`src/rtl/board_seed_loader.sv`:
```
// Fills the Game-of-Life board RAM row by row from a serial random-bit stream.
// Each cell is the AND of DENSITY consecutive stream bits; the first cell lands at bit COLS-1.
module board_seed_loader #(
    parameter int COLS    = 32,
    parameter int ROWS    = 24,
    parameter int ADDR_W  = 5,
    parameter int DENSITY = 2
) (
    input  logic              clk,
    input  logic              rst_b,
    input  logic              start,
    output logic              random_en,
    input  logic              random_data,
    output logic              wr_en,
    output logic [ADDR_W-1:0] wr_addr,
    output logic [COLS-1:0]   wr_data,
    output logic              busy,
    output logic              done
);

    localparam int CELL_W = (COLS > 1) ? $clog2(COLS) : 1;
    localparam int BIT_W  = (DENSITY > 1) ? $clog2(DENSITY) : 1;
    localparam logic [ADDR_W-1:0] LAST_ROW  = ADDR_W'(ROWS - 1);
    localparam logic [CELL_W-1:0] LAST_CELL = CELL_W'(COLS - 1);
    localparam logic [BIT_W-1:0]  LAST_BIT  = BIT_W'(DENSITY - 1);

    typedef enum logic [1:0] {IDLE, SHIFT, WRITE, DONE} state_t;

    state_t            state, state_nx;
    logic [ADDR_W-1:0] row_cnt;
    logic [CELL_W-1:0] cell_cnt;
    logic [BIT_W-1:0]  bit_cnt;
    logic              zero_seen;
    logic [COLS-1:0]   row_reg;
    logic              cell_val;
    logic              cell_end;
    logic              row_end;

    // zero_seen records any 0 among the cell's bits so far, so the AND needs no preset.
    always_comb begin
        cell_val = ~zero_seen & random_data;
        cell_end = (bit_cnt == LAST_BIT);
        row_end  = cell_end && (cell_cnt == LAST_CELL);
    end

    always_ff @(posedge clk or negedge rst_b) begin
        if (!rst_b) state <= IDLE;
        else        state <= state_nx;
    end

    always_comb begin
        state_nx  = state;
        random_en = 1'b0;
        wr_en     = 1'b0;
        busy      = 1'b1;
        done      = 1'b0;
        unique case (state)
            IDLE: begin
                busy = 1'b0;
                if (start) state_nx = SHIFT;
            end
            SHIFT: begin
                random_en = 1'b1;
                if (row_end) state_nx = WRITE;
            end
            WRITE: begin
                wr_en    = 1'b1;
                state_nx = (row_cnt == LAST_ROW) ? DONE : SHIFT;
            end
            DONE: begin
                done     = 1'b1;
                state_nx = IDLE;
            end
            default: state_nx = IDLE;
        endcase
    end

    always_ff @(posedge clk or negedge rst_b) begin
        if (!rst_b) begin
            row_cnt   <= '0;
            cell_cnt  <= '0;
            bit_cnt   <= '0;
            zero_seen <= 1'b0;
            row_reg   <= '0;
            wr_addr   <= '0;
            wr_data   <= '0;
        end else begin
            unique case (state)
                IDLE: begin
                    if (start) begin
                        row_cnt   <= '0;
                        cell_cnt  <= '0;
                        bit_cnt   <= '0;
                        zero_seen <= 1'b0;
                        row_reg   <= '0;
                    end
                end
                SHIFT: begin
                    if (cell_end) begin
                        bit_cnt   <= '0;
                        zero_seen <= 1'b0;
                        row_reg   <= {row_reg[COLS-2:0], cell_val};
                        if (row_end) begin
                            cell_cnt <= '0;
                            wr_addr  <= row_cnt;
                            wr_data  <= {row_reg[COLS-2:0], cell_val};
                        end else begin
                            cell_cnt <= cell_cnt + 1'b1;
                        end
                    end else begin
                        bit_cnt   <= bit_cnt + 1'b1;
                        zero_seen <= zero_seen | ~random_data;
                    end
                end
                WRITE: begin
                    if (row_cnt != LAST_ROW) row_cnt <= row_cnt + 1'b1;
                end
                default: ;
            endcase
        end
    end

endmodule

```
`config.mk`:
```
export PLATFORM = ihp-sg13g2
export DESIGN_NAME = board_seed_loader
export DESIGN_NICKNAME = d
export VERILOG_FILES = /design/src/rtl/board_seed_loader.sv
export SDC_FILE = /design/constraint.sdc
export NUM_CORES = 1
export LEC_CHECK = 0
export ABC_AREA = 1
export ABC_CLOCK_PERIOD_IN_PS = 1250
export BUFFER_PORTS_ARGS = -buffer_cell sg13g2_buf_2
export CAP_MARGIN = 20
export CORE_UTILIZATION = 35
export CTS_CLUSTER_DIAMETER = 80
export DETAILED_ROUTE_END_ITERATION = 10
export PLACE_DENSITY = 0.55
export SLEW_MARGIN = 20
export SYNTH_ARGS = -nofsm -noshare
export SYNTH_HDL_FRONTEND = slang
export SYNTH_SLANG_ARGS = --single-unit
```
`constraint.sdc`:
```
create_clock -name clk -period 1.25 [get_ports clk]
set_input_delay 0.0625 -clock clk [delete_from_list [all_inputs] [get_ports clk]]
set_output_delay 0.0625 -clock clk [all_outputs]
set_load 0.05 [all_outputs]
```
Yosys cells after proc, flatten, opt, wreduce, memory -nomap -nowiden
Index checks and enable logic that the tools add are counted.
{"block": "totals", "reg_bits": 82, "input_bits": 4, "elab_cells": 56, "output_inout_bits": 41}
{"block": "op_classes", "n_eq_ne": 10, "n_addsub": 3, "mux": 22, "reduce_logical": 9, "n_bitwise": 4}
{"operator": "31-bit 2-to-1 mux", "n": 2}
{"operator": "31-bit case mux with 2 select lines", "n": 1}
{"operator": "5-bit 2-to-1 mux", "n": 4}
{"operator": "5-bit case mux with 2 select lines", "n": 2}
{"operator": "5-bit by 1-bit adder with 5-bit output, second input constant", "n": 2}
{"operator": "5-bit == test, second input constant", "n": 2}
{"operator": "3-bit AND reduction", "n": 3}
{"operator": "2-bit != test, second input constant", "n": 4}
{"operator": "2-bit case mux with 4 select lines", "n": 1}
{"operator": "1-bit 2-to-1 mux", "n": 7}
{"operator": "2-bit 2-to-1 mux", "n": 3}
{"operator": "5-bit != test, second input constant", "n": 1}
{"operator": "2-bit == test, second input constant", "n": 2}
{"operator": "1-bit case mux with 2 select lines", "n": 2}
{"operator": "2-bit AND reduction", "n": 2}
{"operator": "2-bit nonzero test", "n": 2}
{"operator": "2-bit by 1-bit == test with 1-bit output, second input constant", "n": 1}
{"operator": "2-bit logical NOT", "n": 1}
{"operator": "1-bit inverter", "n": 2}
{"operator": "1-bit adder, second input constant", "n": 1}
{"operator": "1-bit AND", "n": 1}
{"operator": "1-bit logical AND", "n": 1}
{"operator": "1-bit bitwise OR", "n": 1}

Logic depth before layout (Yosys ltp)
Gate-level depths: netlist of the first run.
{"block": "depth", "word_depth": 5, "depth_mapped": 9, "ltp_nobuf": 8}

Worst setup path before layout of the first run
No wires, ideal clock.
{"block": "synth_timing", "path_type": "reg2reg", "startpoint": "reg state[0]", "endpoint": "reg wr_data[24]", "setup_time_ns": 0.122, "t_required_ns": 1.128, "stages_incl_launch_ff": 10, "arrival_time_ns": 0.993, "synth_period_minus_slack_ns": 1.115, "path_slack_ns": 0.135, "path_buffers": 2, "cell_sequence": "dfrbpq_1 inv_4 nor2_2 nand2_2 inv_2 nand2_1 buf_4 buf_4 nand2_1 o21ai_1"}
{"block": "synth_via", "elab_chain_len": 2}
{"item": "start: declaration", "line_no": "29", "text": "state_t state, state_nx;"}
{"item": "start signal: assignment", "line_no": "48", "text": "else state <= state_nx;"}
{"item": "2-bit by 1-bit == test with 1-bit output", "line_no": "88", "text": "unique case (state)"}
{"item": "3-bit AND reduction (no source line)"}
{"item": "end signal: assignment", "line_no": "106", "text": "wr_data <= {row_reg[COLS-2:0], cell_val};"}
{"item": "end: declaration", "line_no": "16", "text": "output logic [COLS-1:0] wr_data,"}
No other way between the ends.
A chain may end at the register's enable or synchronous reset.

Worst setup path after layout of the first run
{"block": "layout_timing", "startpoint": "reg state[0]", "endpoint": "reg row_reg[25]"}
{"block": "layout_via", "elab_chain_len": 3, "elab_cells_between_ends": 7, "cone_classes": "3 x eq/ne; 1 x mux; 3 x reduce/logical"}
{"item": "2-bit by 1-bit == test with 1-bit output or 2-bit logical NOT (tied branches)", "line_no": "88"}
{"item": "2-bit != test (no source line) or 2-bit nonzero test (tied branches)"}
{"item": "3-bit AND reduction (no source line)"}
{"item": "end signal: assignment", "line_no": "102", "text": "row_reg <= {row_reg[COLS-2:0], cell_val};"}
{"item": "end: declaration", "line_no": "34", "text": "logic [COLS-1:0] row_reg;"}
Parallel ways exist; a longest one is shown, timed or not.

==> results of run 1 <==
-- through the flow --
stage,cell area [um^2],util (%),hold WS (ns),worst slack [ns],instances
3_5_place_dp,6710,39.6,0.279,0.0762,423
3_3_place_gp,6710,39.6,0.275,0.0971,423
4_1_cts,7200,42.4,0.0109,0.0678,455
6_report,7200,42.5,0.0200,0.130,455
2_1_floorplan,6120,-,0.160,0.135,349
5_1_grt,7200,42.5,0.00221,0.00405,455
-- tightest hold or removal path, cell delays in order --
cell and delay, ns:
buf_2 0.05, nor2b_1 0.10, nand2_1 0.05, o21ai_1 0.05
-- per-layer routing --
metal,vias to the layer above,routed length [um],track usage (%)
Metal2,1100,5390,12.5
Metal3,24,4520,8.40
Metal5,-,0,0
Metal1,1372,-,-
Metal4,0,69,0
-- report_power, final --
| group | total [mW] | internal [mW] | switching (mW) |
|---|---|---|---|
| Combinational | 0.828 | 0.235 | 0.593 |
| Sequential | 3.91 | 3.82 | 0.0889 |
| Clock | 1.70 | 0.998 | 0.705 |
| Total | 6.44 | 5.05 | 1.39 |
-- final timing paths --
check | to | slack, ns
max | row_reg[25]$_DFFE_PN0P_ | 0.13
max in group asynchronous | row_reg[24]$_DFFE_PN0P_ | 0.81
min reg2reg | wr_data[24]$_DFFE_PN0P_ | 0.28
max reg2reg | row_reg[25]$_DFFE_PN0P_ | 0.13
min in group asynchronous | wr_data[5]$_DFFE_PN0P_ | 0.05
min | row_reg[0]$_DFFE_PN0P_ | 0.02
-- cell usage in the layout (no fill, tap or decap), types with 7 or more instances in the layout --
| cell type | count |
|---|---|
| dfrbpq_1 | 82 |
| a21oi_1 | 7 |
| buf_2 | 55 |
| buf_1 | 31 |
| nor2_1 | 10 |
| o21ai_1 | 78 |
| nand3_1 | 8 |
| inv_1 | 60 |
| nand2_1 | 93 |
| buf_8 | 16 |
-- kinds of logic after synthesis --
logic type | count (synthesis) | share of synthesized area, %
simple gates | 120 | 14.8
compound gates | 85 | 12.6
flops | 82 | 65.6
buf+inv | 62 | 7.02
-- area by class of cell --
type	count	share of cell area, %
Clock inverter	14	1.06
Sequential cell	82	55.8
Multi-Input combinational cell	205	23.3
Clock buffer	17	5.44
Inverter	48	3.73
Timing Repair Buffer	89	10.7
-- repair_timing --
action                     4_1_cts  5_1_grt
hold buffers                     1        0
hold endpoints to repair         1        0
setup endpoints to repair        0       11
gates resized for setup          0        3
==> qor.yml, run 1 <==
worstMarginPinSlew_ns: 0.258
slowest_stage: "dfrbpq_1"
routedWlPerCell_um: 21.9
hold_violations: 0
fin_crit_sh_pct: 89.6
drv_fanout: 1
syn_nets: 353
synthCells: 349
ys_seq_elements: 82
grt_first_pass_wirelength_mm: 16.0
reg2reg_depth: 8
crit_family: "buffers and inverters"
layout_min_cycle_time_ns: 1.12
start_util_pct: 36.1
largest_reg_flops: 32
hp-start: "random_data"
worstSkewPairLatency_ns: 0.33
ys_top_cells_by_count: "nand2_1 (94), dfrbpq_1 (82), o21ai_1 (78), inv_1 (46), nor2_1 (10)"
min_path_cells: 4
die_area_um2: 28000
drt-total-wl_mm: 9.98
finalClockSkew_ns: 0.00335
synth_largest_area_cell: "dfrbpq_1"
yosys.cell_types.count: 17
tns_ns: 0
syn2layout_area_growth_pct: 17.6
yosys.cell_count.top_type: "nand2_1"
syn_area_um2: 6120
ys.flop_type: "dfrbpq_1"
yosysWarnings: 1
ys_seq_area_share_pct: 65.6
final_antenna_net_count: 0
hpwlAfterDp_mm: 7.48
drc: 0
cp_num_cells: 8
slew_headroom_pct: 89.7
clkTransAtPathRegs_ns: 0.04
avgSynthCellArea_um2: 17.5
cp.arrival_ns: 1.32
max_freq_mhz: 893
setup_viol_count_final: 0
vias: 2496
violations: "max-fanout violations"
die_h_um: 167
antenna_found_initial: 0
powerDensity_nw_per_um2: 894
io_pins: 45
grt_usage_pct: 5.12
rsz0062_at_grt: "no"
grt-ovfl-total: 0
avgViaCountPerCell: 5.49
place.gp.congestion: 0.473
synth_top_cell_area_share_pct: 65.6
postCtsSetupRepairBufs: 0
startpoint_type: "register"
fillers: 1058
multiInputGateArea_um2: 1680
drive_gt1_share_pct: 17.6
grt_max_degree: 17
hp-class: "in -> reg"
n_antenna_cell: 0
cpPeakStageDelay_ns: 0.22
crit_type: "reg -> reg"
ir_drop_uv: 24100
io_buffer_count: 44
cts-htree-levels: 4
slew_viol_final: 0
p_leak_nw: 642
synth_area_leaders: "dfrbpq_1 (66%), o21ai_1 (12%), nand2_1 (11%)"
cts_buffers: 17
cts_tree: "built"
placementRows: 34
r2r_start: "state[0]$_DFFE_PN0P_"
status: "finished with violations"
regArea_um2: 4020
worstPathRequired_ns: 1.44
startpoint: "state[0]$_DFFE_PN0P_"
worstPathCellList: "inv_4 -> nor2_2 -> nand2_2 -> inv_2 -> buf_1 -> buf_2 -> nand2_1 -> o21ai_1"
nWellTaps: 0
clock_sinks: 82
crit_fanout: 8
coreArea_um2: 17000
cap_violations: 0
grt_pass1_vias: 2620
cts_root_buf: "buf_4"
finalPower_mw: 6.44
drtPass1Iterations: 4
crit_path_end_kind: "register"
fin_nets: 447
die_x_um: 167
drtIter0Drc: 109
cts_buffer_depth: 2
path_buf_inv: 4
No activity file was read; power rests on OpenSTA's default activity.
==> inputs of run 2 (changes only) <==
- ABC_AREA: 1 -> unset
- HOLD_SLACK_MARGIN: unset -> 0.1
==> qor.yml, run 2 <==
regToRegSetupSlack_ns: 0.07
postCtsSetupRepairBufs: 0
grt_max_degree: 17
die_h_um: 166
drt-total-wl_mm: 9.28
avgViaCountPerCell: 5.85
dp.cells: 333
nWellTaps: 0
routedWlPerCell_um: 25.3
finish.instance_area_um2: 7150
worstMarginPinSlew_ns: 0.262
drv_fanout: 1
cts_root_buf: "buf_4"
cp_num_cells: 6
final_antenna_net_count: 0
worstPathCellList: "nor2b_2 -> and2_1 -> and4_2 -> buf_4 -> buf_8 -> mux2_1"
fin_crit_sh_pct: 94.4
cts_tree: "built"
startpoint_type: "register"
cpPeakStageDelay_ns: 0.20
powerDensity_nw_per_um2: 763
layout_min_cycle_time_ns: 1.18
crit_path_end_kind: "register"
syn_nets: 269
io_buffer_count: 44
cts_buffer_depth: 2
mostFrequentLayoutCell: "dfrbpq_1"
start_util_pct: 35.9
hold_violations: 0
crit_family: "simple AND/OR/NAND/NOR gates"
worstSkewPairLatency_ns: 0.34
synth_top_cell_area_share_pct: 66.4
vias: 2148
antenna_found_initial: 0
ir_drop_uv: 5650
cts-htree-levels: 4
clock_sinks: 82
yosysWarnings: 1
grt-ovfl-total: 0
timing.critical_path.to: "wr_data[4]$_DFFE_PN0P_"
fin_nets: 359
drive_gt1_share_pct: 20.7
cap_violations: 0
synth_area_leaders: "dfrbpq_1 (66%), mux2_1 (13%), a22oi_1 (6.1%)"
p_sw_share_pct: 15.3
die_area_um2: 27700
die_x_um: 166
cp.arrival_ns: 1.40
hp-class: "in -> async"
finalPower_mw: 5.45
io_pins: 45
p_leak_nw: 647
setup_viol_count_final: 0
yosys.cell_types.count: 22
slew_headroom_pct: 89.6
drtPass1Iterations: 4
avgSynthCellArea_um2: 22.8
slowest_stage: "dfrbpq_1"
grt_first_pass_wirelength_mm: 15.0
reg2reg_depth: 6
r2r-end: "wr_data[4]$_DFFE_PN0P_"
ys_seq_elements: 82
power_frac_clock_pct: 31.4
p_sw_uw: 834
grt_pass1_vias: 2298
n_antenna_cell: 0
coreArea_um2: 16800
yosys.cell_count.top_type: "dfrbpq_1"
clkTransAtPathRegs_ns: 0.04
grt_usage_pct: 4.83
mostFrequentLayoutCells: "dfrbpq_1 (82), inv_1 (55), buf_2 (47)"
drc: 0
crit_fanout: 8
place.gp.congestion: 0.478
combPwrFrac_pct: 2.7
violations: "max-fanout violations"
p_int_mw: 4.62
drtIter0Drc: 78
crit_type: "reg -> reg"
ys_top_cells_by_count: "dfrbpq_1 (82), mux2_1 (43), inv_1 (42), a22oi_1 (34), o21ai_1 (11)"
largest_reg_flops: 32
ys_seq_area_share_pct: 66.4
startpoint: "state[0]$_DFFE_PN0P_"
rsz0062_at_grt: "yes"
max_freq_mhz: 848
fin_cells: 367
hpwlAfterDp_mm: 6.68
synthCells: 265
path_buf_inv: 2
syn2layout_area_growth_pct: 18.2
cts_buffers: 17
pwr-share-seq_pct: 65.9
dpl_cell_area_um2: 6590
finalClockSkew_ns: 0.00591
r2r_start: "state[0]$_DFFE_PN0P_"
slew_viol_final: 0
synth_largest_area_cell: "dfrbpq_1"
placementRows: 34
worstPathRequired_ns: 1.47
ys.flop_type: "dfrbpq_1"
syn_area_um2: 6050
status: "finished with violations"
-- run 2: worst reg2reg max path: cells and delay by family (launching register included) --
family        cells  stage delay [ns]
simple gates      3             0.45
flops             1             0.20
mux               1             0.16
buf+inv           2             0.24
-- run 2: logic make-up (layout without fill, tap and decap cells) --
logic type | after synthesis | after routing | synth area share, %
multiplexers | 43 | 43 | 12.9
flip-flops | 82 | 82 | 66.4
AND/OR/NAND/NOR | 33 | 33 | 4.95
AO/OA/AOI/OAI | 53 | 53 | 9.01
buffers and inverters | 54 | 156 | 6.69
-- run 2: through the flow --
step	worst slack [ns]	utilization (%)	hold WS, ns	setup TNS (ns)
finish	0.0702	42.4	0.302	0
global route	-0.0146	42.4	0.281	-0.0858
CTS	0.0168	42.2	0.292	0
detailed placement	0.0346	39.1	0.286	0
global placement	0.0735	39.1	0.288	0
floorplan	-0.106	-	0.160	-3.00
-- run 2: area by class of cell --
class / instances / area, um^2
sequential: 82 / 4020
timing repair buffer: 83 / 800
multi-input combinational: 129 / 1630
clock inverter: 14 / 76.2
fill: 1011 / 9690
clock buffer: 17 / 392
inverter: 42 / 230
-- run 2: worst min-delay path by stage --
stage | from | endpoint | slack [ns] | depth (start not counted)
final | rst_b | wr_data[11]$_DFFE_PN0P_ | 0.30 | 2
after global routing | rst_b | row_reg[11]$_DFFE_PN0P_ | 0.28 | 2
after CTS | rst_b | wr_data[11]$_DFFE_PN0P_ | 0.29 | 2
after detailed placement | rst_b | wr_data[11]$_DFFE_PN0P_ | 0.29 | 1
after global placement | rst_b | wr_data[12]$_DFFE_PN0P_ | 0.29 | 1
after floorplan | rst_b | bit_cnt$_DFFE_PN0P_ | 0.16 | 0
-- run 2: metal layers --
| layer | track usage [%] | up-vias | wire, um |
|---|---|---|---|
| Metal4 | 0 | 0 | 50 |
| Metal1 | - | 1171 | - |
| Metal3 | 8.13 | 14 | 4380 |
| Metal2 | 11.6 | 963 | 4840 |
| Metal5 | 0 | - | 0 |
-- run 2: power groups by stage --
| stage | clock [mW] | combinational, mW | sequential [mW] |
|---|---|---|---|
| 2_1_floorplan | 0 | 0.0316 | 3.66 |
| 3_3_place_gp | 0 | 0.143 | 3.63 |
| 3_5_place_dp | 0 | 0.145 | 3.63 |
| 4_1_cts | 1.75 | 0.152 | 3.59 |
| 5_1_grt | 1.87 | 0.162 | 3.60 |
| 6_report | 1.71 | 0.148 | 3.59 |
-- run 2: repair_timing --
item	CTS	global route
hold buffers	3	0
setup endpoints to repair	0	25
endpoints found under the hold margin	13	0
resized for setup	0	9
==> inputs of run 3 (changes only) <==
- ABC_CLOCK_PERIOD_IN_PS: 1250 -> 1300
- REMOVE_ABC_BUFFERS: unset -> 1
- clock period: 1.25 -> 1.3 ns (I/O delays scaled with it)
==> qor.yml, run 3 (synthesis results as in run 2) <==
status: "finished with violations"
violations: "max-fanout violations"
mostFrequentLayoutCells: "dfrbpq_1 (82), inv_1 (55), buf_2 (54)"
fin_util_pct: 42.3
place.gp.congestion: 0.476
postCtsSetupRepairBufs: 0
worstPathCellList: "buf_1 -> inv_1 -> o21ai_1 -> a21oi_1 -> dlygate4sd3_1 -> inv_1"
regToRegSetupSlack_ns: 0.07
wl_metal3_mm: 4.23
drtPass1Iterations: 4
slew_viol_final: 0
placementRows: 34
grt_pass1_vias: 2307
worstMarginPinSlew_ns: 0.264
rsz0062_at_grt: "no"
io_buffer_count: 44
cts_buffer_depth: 2
crit_top_cell: "inv_1"
worstSkewPairLatency_ns: 0.33
fin_crit_sh_pct: 94.9
finalClockSkew_ns: 0.00459
wl_metal2_mm: 4.87
cap_violations: 0
largest_reg_flops: 32
cpPeakStageDelay_ns: 0.39
cts_tree: "built"
p_int_mw: 4.44
clkTransAtPathRegs_ns: 0.04
fin_hold_ws_ns: 0.303
hold_violations: 0
drtIter0Drc: 103
die_x_um: 166
cts_root_buf: "buf_4"
syn2layout_area_growth_pct: 17.9
crit_type: "reg -> reg"
hpwlAfterDp_mm: 6.62
power_frac_clock_pct: 31.1
setup_viol_count_final: 0
p_sw_uw: 782
drv_fanout: 1
layout_min_cycle_time_ns: 1.23
finalPower_mw: 5.22
final_antenna_net_count: 0
finish.instance_area_um2: 7130
ir_drop_uv: 10800
crit_fanout: 7
grt_first_pass_wirelength_mm: 14.7
clock_sinks: 82
powerDensity_nw_per_um2: 733
fin_nets: 359
mostFrequentLayoutCell: "dfrbpq_1"
worstPathRequired_ns: 1.52
crit_path_end_kind: "register"
p_leak_nw: 646
drc: 0
n_antenna_cell: 0
nWellTaps: 0
p_sw_share_pct: 15.0
coreArea_um2: 16800
pwr-share-seq_pct: 66.2
grt_usage_pct: 4.67
wl_metal4_um: 61
io_pins: 45
combPwrFrac_pct: 2.7
avgViaCountPerCell: 5.83
slowest_stage: "dlygate4sd3_1"
slew_headroom_pct: 89.5
drive_gt1_share_pct: 22.1
die_area_um2: 27700
max_freq_mhz: 811
vias: 2141
start_util_pct: 35.9
cts_buffers: 17
antenna_found_initial: 0
drt-total-wl_mm: 9.17
routedWlPerCell_um: 25.0
cts-htree-levels: 4
startpoint_type: "register"
grt-ovfl-total: 0
die_h_um: 166
dpl_cell_area_um2: 6570
cp.arrival_ns: 1.45
tns_ns: 0
grt_max_degree: 17
hp-class: "reg -> reg"
-- run 3: cell types whose count changed in the layout (fill, tap and decap cells not counted) --
| cell | delta |
|---|---|
| buf_1 | -7 |
| buf_2 | +7 |
| buf_8 | -3 |
| buf_4 | +2 |
| dlygate4sd3_1 | +1 |
| nand2b_1 | +1 |
| nand2b_2 | -1 |
-- run 3: repair_timing --
item	4_1_cts	5_1_grt
endpoints found under the setup margin	0	41
endpoints found under the hold margin	11	0
gates resized for setup	0	9
hold buffers	4	0
-- run 3: final cells by class --
cell class	count	area [um^2]
multi-input combinational	129	1630
clock inverter	14	76.2
inverter	42	230
clock buffer	17	392
fill	1022	9710
sequential	82	4020
timing repair buffer	83	787
-- run 3: worst paths after layout --
kind,start,end,depth (start not counted)
max,state[1]$_DFFE_PN0P_,zero_seen$_DFFE_PN0P_,6
min,row_reg[30]$_DFFE_PN0P_,row_reg[30]$_DFFE_PN0P_,2
max reg2reg,state[1]$_DFFE_PN0P_,zero_seen$_DFFE_PN0P_,6
min reg2reg,row_reg[30]$_DFFE_PN0P_,row_reg[30]$_DFFE_PN0P_,2
max in group asynchronous,rst_b,row_reg[5]$_DFFE_PN0P_,4
min in group asynchronous,rst_b,row_reg[29]$_DFFE_PN0P_,2
-- run 3: critical path, delay by kind of cell (launching register included) --
family                 cells  cell delay [ns]
AOI/OAI and AO/OA          2             0.23
DFF                        1             0.19
buffers and inverters      4             0.69
-- run 3: power groups by stage --
stage	clock network (mW)	logic [mW]	registers, mW
after global routing	1.77	0.155	3.46
after floorplan	0	0.0304	3.52
after CTS	1.66	0.145	3.46
after global placement	0	0.138	3.49
after detailed placement	0	0.139	3.49
final	1.62	0.142	3.46
-- run 3: metrics by stage --
| step | instances | setup WS [ns] |
|---|---|---|
| 2_1_floorplan | 253 | -0.877 |
| 3_3_place_gp | 332 | 0.0698 |
| 3_5_place_dp | 332 | 0.0446 |
| 4_1_cts | 367 | 0.0311 |
| 5_1_grt | 367 | 0.000329 |
| 6_report | 367 | 0.0668 |
-- run 3: per-layer routing --
metal   vias up  global-route usage, %  share of wire (%)
Metal1     1168                      -                  -
Metal2      958                   11.5                 53
Metal3       13                   7.60                 46
Metal4        2                      0               0.67
Metal5        -                      0               0.13
